**config.mk**
```make
export PLATFORM = ihp-sg13g2
export DESIGN_NAME = fifo_rd_fwft
export DESIGN_NICKNAME = d
export VERILOG_FILES = /design/src/rtl/fifo_rd_fwft.sv
export SDC_FILE = /design/constraint.sdc
export NUM_CORES = 1
export LEC_CHECK = 0
export ABC_AREA = 1
export BUFFER_PORTS_ARGS = -buffer_cell sg13g2_buf_2
export CORE_UTILIZATION = 30
export DETAILED_ROUTE_END_ITERATION = 16
export GPL_TIMING_DRIVEN = 0
export PLACE_DENSITY = 0.56
export SYNTH_ARGS = -nofsm -noshare
export SYNTH_HDL_FRONTEND = slang
export SYNTH_SLANG_ARGS = --single-unit
```
**constraint.sdc**
```tcl
create_clock -name rd_clk -period 1.57 [get_ports rd_clk]
set_input_delay 0.0785 -clock rd_clk [delete_from_list [all_inputs] [get_ports rd_clk]]
set_output_delay 0.0785 -clock rd_clk [all_outputs]
set_load 0.03 [all_outputs]
```
**src/rtl/fifo_rd_fwft.sv**
```systemverilog
// Read-domain FWFT output stage for the type-1 async FIFO: prefetches into a 2-entry buffer.
// Read-domain occupancy report is built only when FIFO_RD_LEVEL_EN is defined.
module fifo_rd_fwft #(
    parameter int unsigned AddressWidth = 16,
    parameter int unsigned DataWidth    = 32
) (
    input  logic                    rd_clk,
    input  logic                    rd_rst,
    input  logic                    rd_empty,
    output logic                    rd_req,
    input  logic [DataWidth-1:0]    rd_mem_data,
    input  logic [AddressWidth:0]   rd_ptr,
    input  logic [AddressWidth:0]   rd_q_wptr,
    output logic                    m_valid,
    input  logic                    m_ready,
    output logic [DataWidth-1:0]    m_data,
    output logic [AddressWidth+1:0] rd_level
);

    typedef enum logic [1:0] {
        BUF_EMPTY = 2'd0,
        BUF_ONE   = 2'd1,
        BUF_TWO   = 2'd2
    } buf_state_t;

    buf_state_t           r_state;
    buf_state_t           w_state_nxt;
    logic                 r_inflight;
    logic                 r_m_valid;
    logic [DataWidth-1:0] r_entry0;
    logic [DataWidth-1:0] r_entry1;
    logic [DataWidth-1:0] w_entry0_nxt;
    logic [DataWidth-1:0] w_entry1_nxt;
    logic                 w_pop;
    logic                 w_room;
    logic                 w_rd_req;

    // Room exists while buffered plus in-flight words stay below two.
    assign w_pop    = r_m_valid & m_ready;
    assign w_room   = (r_state == BUF_EMPTY) | ((r_state == BUF_ONE) & ~r_inflight);
    assign w_rd_req = ~rd_empty & (w_room | w_pop);

    assign rd_req  = w_rd_req;
    assign m_valid = r_m_valid;
    assign m_data  = r_entry0;

    always_ff @(posedge rd_clk or posedge rd_rst) begin
        if (rd_rst) begin
            r_state    <= BUF_EMPTY;
            r_inflight <= 1'b0;
            r_m_valid  <= 1'b0;
            r_entry0   <= '0;
            r_entry1   <= '0;
        end else begin
            r_state    <= w_state_nxt;
            r_inflight <= w_rd_req;
            r_m_valid  <= (w_state_nxt != BUF_EMPTY);
            r_entry0   <= w_entry0_nxt;
            r_entry1   <= w_entry1_nxt;
        end
    end

    // Buffer occupancy and entry update: capture of the in-flight word and/or pop of the head.
    always_comb begin
        w_state_nxt  = r_state;
        w_entry0_nxt = r_entry0;
        w_entry1_nxt = r_entry1;
        case (r_state)
            BUF_EMPTY: begin
                if (r_inflight) begin
                    w_entry0_nxt = rd_mem_data;
                    w_state_nxt  = BUF_ONE;
                end
            end
            BUF_ONE: begin
                if (r_inflight && w_pop) begin
                    w_entry0_nxt = rd_mem_data;
                end else if (r_inflight) begin
                    w_entry1_nxt = rd_mem_data;
                    w_state_nxt  = BUF_TWO;
                end else if (w_pop) begin
                    w_state_nxt  = BUF_EMPTY;
                end
            end
            BUF_TWO: begin
                if (w_pop) begin
                    w_entry0_nxt = r_entry1;
                    if (r_inflight) begin
                        w_entry1_nxt = rd_mem_data;
                    end else begin
                        w_state_nxt  = BUF_ONE;
                    end
                end
            end
            default: begin
                w_state_nxt = BUF_EMPTY;
            end
        endcase
    end

`ifdef FIFO_RD_LEVEL_EN
    localparam int unsigned PtrWidth   = AddressWidth + 1;
    localparam int unsigned LevelWidth = AddressWidth + 2;

    function automatic logic [PtrWidth-1:0] gray2bin(input logic [PtrWidth-1:0] g);
        logic [PtrWidth-1:0] b;
        b = '0;
        for (int i = 0; i < int'(PtrWidth); i++) begin
            b[i] = ^(g >> i);
        end
        return b;
    endfunction

    logic [PtrWidth-1:0]   w_wbin;
    logic [PtrWidth-1:0]   w_rbin;
    logic [PtrWidth-1:0]   w_mem_words;
    logic [1:0]            w_buf_cnt;
    logic [LevelWidth-1:0] w_level_nxt;
    logic [LevelWidth-1:0] r_level;

    // Memory words plus words already pulled into this stage; modulo pointer arithmetic handles wrap.
    assign w_wbin      = gray2bin(rd_q_wptr);
    assign w_rbin      = gray2bin(rd_ptr);
    assign w_mem_words = w_wbin - w_rbin;
    assign w_buf_cnt   = r_state;
    assign w_level_nxt = LevelWidth'(w_mem_words) + LevelWidth'(w_buf_cnt)
                       + LevelWidth'(r_inflight);

    always_ff @(posedge rd_clk or posedge rd_rst) begin
        if (rd_rst) begin
            r_level <= '0;
        end else begin
            r_level <= w_level_nxt;
        end
    end

    assign rd_level = r_level;
`else
    logic w_unused_ptrs;

    assign w_unused_ptrs = ^{rd_ptr, rd_q_wptr};
    assign rd_level      = '0;
`endif

endmodule
```
==> results of run 1 <==
logic make-up after synthesis:
kind of cell	share of synthesized area, %
simple gates	34.38
other cells	0.1099
buf+inv	10.11
compound gates	4.946
flops	50.45
repair_timing:
action                    4_1_cts  5_1_grt
setup buffers                   0        0
hold endpoints to repair       33        0
hold buffers                   33        0
worst min path at each step:
stage,startpoint,end,slack (ps),cells after the start
floorplan,rd_mem_data[0],r_entry1[0],170,2
global placement,rd_empty,r_inflight,200,2
detailed placement,rd_empty,r_inflight,210,2
CTS,m_ready,r_state[0],40,4
global route,m_ready,r_state[0],40,4
finish,m_ready,r_state[0],70,4
cell type report:
| type | instances | share of cell area [%] |
|---|---|---|
| inverters | 39 | 2.412 |
| plain buffers | 41 | 5.047 |
| repair buffers | 136 | 15.77 |
| clock buffers | 17 | 8.370 |
| flip-flops and latches | 68 | 37.21 |
| clock inverters | 12 | 0.7296 |
| multi-input cells | 281 | 29.00 |
| tie cells | 18 | 1.459 |
tightest hold or removal path, cell delays in order:
cell	delay (ps)
buf_2	60
nand3_1	80
nand3_1	60
nand2_1	50
routing by layer:
metal	vias up	GRT usage (%)	routed length, um
Metal4	0	0	136
Metal3	21	9.402	6259
Metal1	1699	-	-
Metal2	1323	14.53	7587
Metal5	-	0	0
registers in the layout, indices dropped and copies added (netlist names):
register and flops:
r_state 2, m_data 32, r_inflight 1, r_entry1 32, m_valid 1
power breakdown:
part	total (mW)	switching (mW)	internal, mW
Combinational	2.97	1.77	1.19
Sequential	3.76	0.276	3.48
Clock	2.19	0.641	1.55
Total	8.91	2.69	6.22
layout by cell type (no fill, tap or decap):
master,Yosys,final
nand2_2,114,114
nand2_1,87,87
buf_2,7,76
dfrbpq_1,68,68
buf_1,22,56
inv_1,37,49
nand3_1,36,36
o21ai_1,34,34
dlygate4sd3_1,0,33
tielo,1,18
buf_16,0,16
buf_8,6,7
buf_4,6,6
nor2_1,4,4
nor2_2,3,3
inv_2,2,2
a21oi_1,2,2
nor3_1,1,1
metrics by stage:
step | power [mW] | area, um^2 | TNS (ps) | hold WS [ps]
2_1_floorplan | 5.844 | 6726 | 0 | 169.8
3_3_place_gp | 6.593 | 7352 | -32660 | 203.0
3_5_place_dp | 6.747 | 7599 | 0 | 211.3
4_1_cts | 9.031 | 8952 | 0 | 40.93
5_1_grt | 9.427 | 8952 | 0 | 37.58
6_report | 8.912 | 8952 | 0 | 70.81
==> flow_summary.ini, run 1 <==
[run_status]
run_status = finished with violations
violations = max-fanout violations

[placed_design]
hpwl_um = 10960
port_buffers = 69
dp.cells = 550
gp_congestion = 0.5090
dp_slack_ps = 224.0

[setup_path]
cp-end-kind = flip-flop
crit_cells = 10
startpoint = r_state[0]
required_ps = 1750
cpMaxStageDelayCell = dfrbpq_1
slowest_delay_ps = 210
path_cells = inv_2 -> nand2_2 -> buf_2 -> buf_1 -> buf_2 -> buf_1 -> nand2_1 -> o21ai_1 -> nand2_2 -> nand2_2
start_kind = flip-flop
rrSetupSlack_ps = 220
worst-path-buf-inv = 5
rr_worst_depth = 10
worst-setup-path-type = flip-flop to flip-flop
rr_startpoint = r_state[0]
cp_max_fo = 8
crit_top_cell = nand2_2
worstPathArrival_ps = 1520
crit_family = buffers and inverters
endpoint = m_data[12]
reg2reg_to = m_data[12]

[clock_tree]
cts_tree = built
htree_num_levels = 4
worstSkewPairLatency_ps = 290
clock_path_buffers = 2
cts_root_buffer = buf_8
clk_pin_slew_ps = 30
cts.sinks = 68
cts_made_buffers = 17
cts_resized = 0

[floorplan]
io_pins = 122
die_y_um = 183.4
rows = 38
dieArea_mm2 = 0.03362
die-width_um = 183.4
tap_cells = 0
core_area_mm2 = 0.02124
start_util_pct = 31.09

[layout]
multiInputGateArea_mm2 = 0.002596
syn2layout_area_growth_pct = 35.59
fillCellCount = 1342
fin_cells = 612
n_antenna_cell = 0
drive_above_1_share_pct = 36.60
fin_nets = 672
regArea_mm2 = 0.003331
fin_util_pct = 42.16

[timing]
min_period_over_period_pct = 85.79
slew_viol_final = 0
clock-skew-final_ps = 3.707
fin_ws_ps = 223.2
worst_pin_slew_ps = 257.2
fmaxAchievable_mhz = 742.5
period_needed_ps = 1347
hold_viol = 0
slew_headroom_pct = 89.74
drv_fanout = 1
final-setup-viol-count = 0
grt_setup_unrepaired = no

[route]
vias = 3043
ant_nets = 0
wl_um = 13980
route.detailed.drc = 0
wl_per_cell_um = 22.85
vias_per_cell = 4.972
dr.first_iter.drc_count = 136
dr.pass1.iters = 4

[logic_synthesis]
yosys-top-cells-count = 114 x nand2_2, 87 x nand2_1, 68 x dfrbpq_1
ys_seq_area_share_pct = 50.45
synthTopCellsByArea = dfrbpq_1 50%, nand2_2 19%, nand2_1 9.6%
syn_area_per_cell_um2 = 15.35
yosysTopAreaCellShare_pct = 50.45
synth_warnings = 1
yosysUniqueCellTypes = 16
post-synth-top-count-cell = nand2_2
post-synth-top-area-cell = dfrbpq_1
synth_flop_cell = dfrbpq_1
ys_ff_latch = 68
syn-cell-area_mm2 = 0.006603
netlist_instances = 430

[global_route]
grt_max_degree = 17
grt_usage_pct = 5.849
grt_pass1_vias = 3401
grt_antenna_before_repair = 0
grt_overflow = 0
grt_pass1_wl_um = 22020

[power_and_ir_drop]
power_density_mw_per_mm2 = 995.5
vdd_drop_max_mv = 12.90
p_leak_nw = 829.5

[job]
cap_violations = 0

[hold_path]
min_path_type = primary input to flip-flop
Note: power is estimated with default switching activity, not from simulation.
==> run 2: changes to the inputs <==
- RECOVER_POWER: not set -> 100
==> flow_summary.ini, run 2 (synthesis gave the netlist of run 1 again) <==
[floorplan]
start_util_pct = 31.09
rows = 38
core_area_mm2 = 0.02124
die-width_um = 183.4
tap_cells = 0
die_y_um = 183.4
dieArea_mm2 = 0.03362
io_pins = 122

[timing]
drv_fanout = 1
min_period_over_period_pct = 87.13
slew_viol_final = 0
clock-skew-final_ps = 5.002
worst_pin_slew_ps = 259.7
final-setup-viol-count = 0
hold_viol = 0
fmaxAchievable_mhz = 731.0
period_needed_ps = 1368
slew_headroom_pct = 89.64
grt_setup_unrepaired = no

[route]
vias_per_cell = 4.997
ant_nets = 0
dr.pass1.iters = 4
wl_metal2_um = 7623
wl_um = 13990
metal3_length_um = 6290
vias = 3058
route.detailed.drc = 0
wl_per_cell_um = 22.86
dr.first_iter.drc_count = 138
dr_wl_metal4_um = 78

[clock_tree]
cts.sinks = 68
htree_num_levels = 4
cts_made_buffers = 17
worstSkewPairLatency_ps = 300
post-cts-setup-buffers = 0
cts_hold_buf = 33
clock_path_buffers = 2
cts_resized = 0
cts_root_buffer = buf_8
cts_tree = built
clk_pin_slew_ps = 30

[setup_path]
cp_max_fo = 8
slowest_delay_ps = 210
required_ps = 1750
worstPathArrival_ps = 1550
cp-end-kind = flip-flop
path_cells = inv_2 -> nand2_1 -> buf_2 -> buf_1 -> buf_1 -> buf_1 -> nand2_1 -> o21ai_1 -> nand2_2 -> nand2_2
crit_top_cell = buf_1
cpMaxStageDelayCell = dfrbpq_1
worst-setup-path-type = flip-flop to flip-flop
start_kind = flip-flop

[global_route]
grt_max_degree = 17
grt_overflow = 0
grt_usage_pct = 5.849
grt_pass1_wl_um = 22020
grt_antenna_before_repair = 0
grt_pass1_vias = 3401

[power_and_ir_drop]
p_leak_nw = 830.7
p_total_mw = 8.659
vdd_drop_max_mv = 54.97
power_density_mw_per_mm2 = 996.2

[run_status]
violations = max-fanout violations
run_status = finished with violations

[layout]
fin_cells = 612
fin_nets = 672
syn2layout_area_growth_pct = 31.66
finish.instance_area_mm2 = 0.008693
final_common_cell = nand2_1
n_antenna_cell = 0
mostFrequentLayoutCells = 118 x nand2_1, 99 x buf_1, 83 x nand2_2
fillCellCount = 1385
drive_above_1_share_pct = 24.51

[placed_design]
gp_congestion = 0.5090
port_buffers = 69
placed_cell_area_mm2 = 0.007599
hpwl_um = 10960
dp.cells = 550

[job]
cap_violations = 0

[hold_path]
min_path_type = primary input to flip-flop
[run 2: cell count changes in the layout (fill, tap and decap cells not counted)]
cell	previous run	this run
buf_8	7	3
nand2_2	114	83
buf_4	6	4
nand2_1	87	118
buf_1	56	99
buf_2	76	39
[run 2: through the flow]
| stage | util (%) | hold slack, ps | worst slack, ps | setup TNS (ps) |
|---|---|---|---|---|
| final | 40.93 | 62.11 | 202.0 | 0 |
| after global routing | 40.93 | 31.43 | 44.10 | 0 |
| after CTS | 42.16 | 40.93 | 202.1 | 0 |
| after detailed placement | 35.78 | 211.3 | 224.0 | 0 |
| after global placement | 34.62 | 203.0 | -492.8 | -32660 |
| after floorplan | - | 169.8 | 95.97 | 0 |
[run 2: per-layer routing]
layer | vias up | GRT usage [%] | share of wire (%)
Metal1 | 1698 | - | -
Metal2 | 1344 | 14.53 | 54
Metal3 | 16 | 9.402 | 45
Metal4 | 0 | 0 | 0.56
Metal5 | - | 0 | 0
[run 2: path summary, 6_finish.rpt]
check                      cells after the start        from      endpoint  slack (ps)
setup / recovery                              10  r_state[0]    m_data[12]         200
hold / removal                                 4     m_ready    r_state[0]          60
setup reg to reg                              10  r_state[0]    m_data[12]         200
hold reg to reg                                2  m_data[18]    m_data[18]         290
max in group asynchronous                      6      rd_rst     m_data[1]         780
min in group asynchronous                      4      rd_rst  r_entry1[17]         300
[run 2: critical path: cells and delay by family, from the launching register on]
kind	cells	cell delay, ps
AOI/OAI and AO/OA	1	70
and+or+nand+nor	4	260
buffers and inverters	5	700
DFF	1	210
[run 2: area by class of cell]
cell class                      count  area (um^2)  area share [%]
Clock inverter                     12        65.32          0.7514
Timing Repair Buffer              136         1350           15.53
Clock buffer                       17        749.3           8.620
Tie cell                           18        130.6           1.503
Inverter                           39        215.9           2.484
Buffer                             41        366.5           4.216
Sequential cell                    68         3331           38.32
Multi-Input combinational cell    281         2484           28.57
[run 2: power breakdown]
| group | total [mW] | internal (mW) | switching (mW) |
|---|---|---|---|
| sequential | 3.75 | 3.48 | 0.271 |
| combinational | 2.71 | 0.998 | 1.71 |
| clock | 2.19 | 1.55 | 0.647 |
==> run 3: changes to the inputs <==
- PLACE_DENSITY: 0.56 -> 0.54
- clock period: 1.57 -> 1.8 ns (I/O delays scaled with it)
==> flow_summary.ini, run 3 (synthesis gave the netlist of run 1 again) <==
[run_status]
run_status = finished with violations
violations = max-fanout violations

[power_and_ir_drop]
p_int_mw = 5.266
p_leak_nw = 830.2
comb_power_share_pct = 31.4
vdd_drop_max_mv = 21.18
power.switching_mw = 2.285
p_clk_share_pct = 25.3
swShare_pct = 30.26
power_density_mw_per_mm2 = 864.0
p_seq_share_pct = 43.3

[global_route]
grt_max_degree = 17
grt_pass1_wl_um = 21650
grt_overflow = 0
grt_antenna_before_repair = 0
grt_pass1_vias = 3262
grt_usage_pct = 5.816

[layout]
syn2layout_area_growth_pct = 32.37
fillCellCount = 1384
drive_above_1_share_pct = 25.00
n_antenna_cell = 0
finish.instance_area_mm2 = 0.008740
final_common_cell = nand2_1
mostFrequentLayoutCells = 117 x nand2_1, 95 x buf_1, 84 x nand2_2
fin_cells = 612
fin_nets = 672

[setup_path]
crit_family = simple AND/OR/NAND/NOR gates
worstPathArrival_ps = 1630
crit_top_cell = nand2_1
cp-end-kind = flip-flop
slowest_delay_ps = 230
required_ps = 1970
cp_max_fo = 8
cpMaxStageDelayCell = buf_1
worst-path-buf-inv = 2
worst-setup-path-type = flip-flop to flip-flop
start_kind = flip-flop
path_cells = nand2_1 -> nor2_2 -> nand2_1 -> nand2_1 -> buf_8 -> buf_1 -> nand2_2 -> nand2_1

[placed_design]
hpwl_um = 10830
port_buffers = 69
placed_cell_area_mm2 = 0.007599
gp_congestion = 0.5000
dp.cells = 550

[timing]
clock-skew-final_ps = 6.961
final-setup-viol-count = 0
worst_pin_slew_ps = 265.2
hold_ws_ps = 92.77
grt_setup_unrepaired = no
drv_fanout = 1
period_needed_ps = 1459
min_period_over_period_pct = 81.08
hold_viol = 0
slew_headroom_pct = 89.42
fmaxAchievable_mhz = 685.2
slew_viol_final = 0

[floorplan]
dieArea_mm2 = 0.03362
start_util_pct = 31.09
core_area_mm2 = 0.02124
die-width_um = 183.4
tap_cells = 0
die_y_um = 183.4
rows = 38
io_pins = 122

[route]
dr.first_iter.drc_count = 103
ant_nets = 0
dr.pass1.iters = 4
vias_per_cell = 4.958
route.detailed.drc = 0
vias = 3034
wl_per_cell_um = 22.69
wl_um = 13890

[clock_tree]
clk_pin_slew_ps = 30
cts.sinks = 68
htree_num_levels = 4
cts_made_buffers = 17
cts_tree = built
cts_resized = 0
cts_root_buffer = buf_8
clock_path_buffers = 2
worstSkewPairLatency_ps = 300

[hold_path]
min_path_type = primary input to flip-flop

[job]
cap_violations = 0
[run 3: cell types whose count changed in the layout (fill, tap and decap cells not counted)]
cell     change
inv_1        +2
buf_4        +2
nand2_2      +1
nand2_1      -1
buf_1        -4
inv_2        -2
buf_8        +2
[run 3: layout make-up]
cell class              count  area [um^2]  area share [%]
clock inverters            12        65.32          0.7474
inverters                  39        212.3           2.429
repair buffers            136         1350           15.45
flip-flops and latches     68         3331           38.12
clock buffers              17        749.3           8.574
tie cells                  18        130.6           1.495
plain buffers              41        413.7           4.733
multi-input cells         281         2488           28.46
[run 3: layer usage]
metal	vias up	GRT usage, %	share of wire [%]	wire (um)
Metal1	1702	-	-	-
Metal2	1316	14.31	54	7520
Metal3	16	9.464	45	6302
Metal4	0	0	0.47	65
Metal5	-	0	0	0
[run 3: per-stage QoR]
stage | power, mW | TNS [ps] | util [%] | setup WS (ps)
final | 7.552 | 0 | 41.16 | 340.6
after global placement | 5.771 | -19780 | 34.62 | -318.5
after CTS | 7.887 | 0 | 42.16 | 452.3
after detailed placement | 5.895 | 0 | 35.78 | 465.1
after global routing | 7.995 | 0 | 41.16 | 171.1
after floorplan | 5.098 | 0 | - | 314.5
[run 3: what timing repair did]
action	4_1_cts	5_1_grt
endpoints found under the hold margin	33	0
hold buffers	33	0
setup buffers	0	0
[run 3: worst min-delay path, cell delays in order]
cell and delay, ps:
buf_2 60, nand3_1 80, nand3_1 60, nand2_1 50
[run 3: path summary, 6_finish.rpt]
kind                       startpoint      endpoint  slack, ps  cells after the start
max in group asynchronous      rd_rst     m_data[7]       1000                      5
min reg2reg                m_data[11]    m_data[11]        290                      2
max reg2reg                   m_valid   r_entry1[7]        340                      8
min in group asynchronous      rd_rst  r_entry1[14]        210                      3
min                           m_ready    r_state[0]         90                      4
max                           m_valid   r_entry1[7]        340                      8
[run 3: power groups by stage]
stage	Sequential [mW]	Combinational [mW]	Clock [mW]
after floorplan	3.57	1.53	0
after global placement	3.29	2.48	0
after detailed placement	3.30	2.60	0
after CTS	3.28	2.66	1.95
after global routing	3.32	2.66	2.02
final	3.27	2.37	1.91
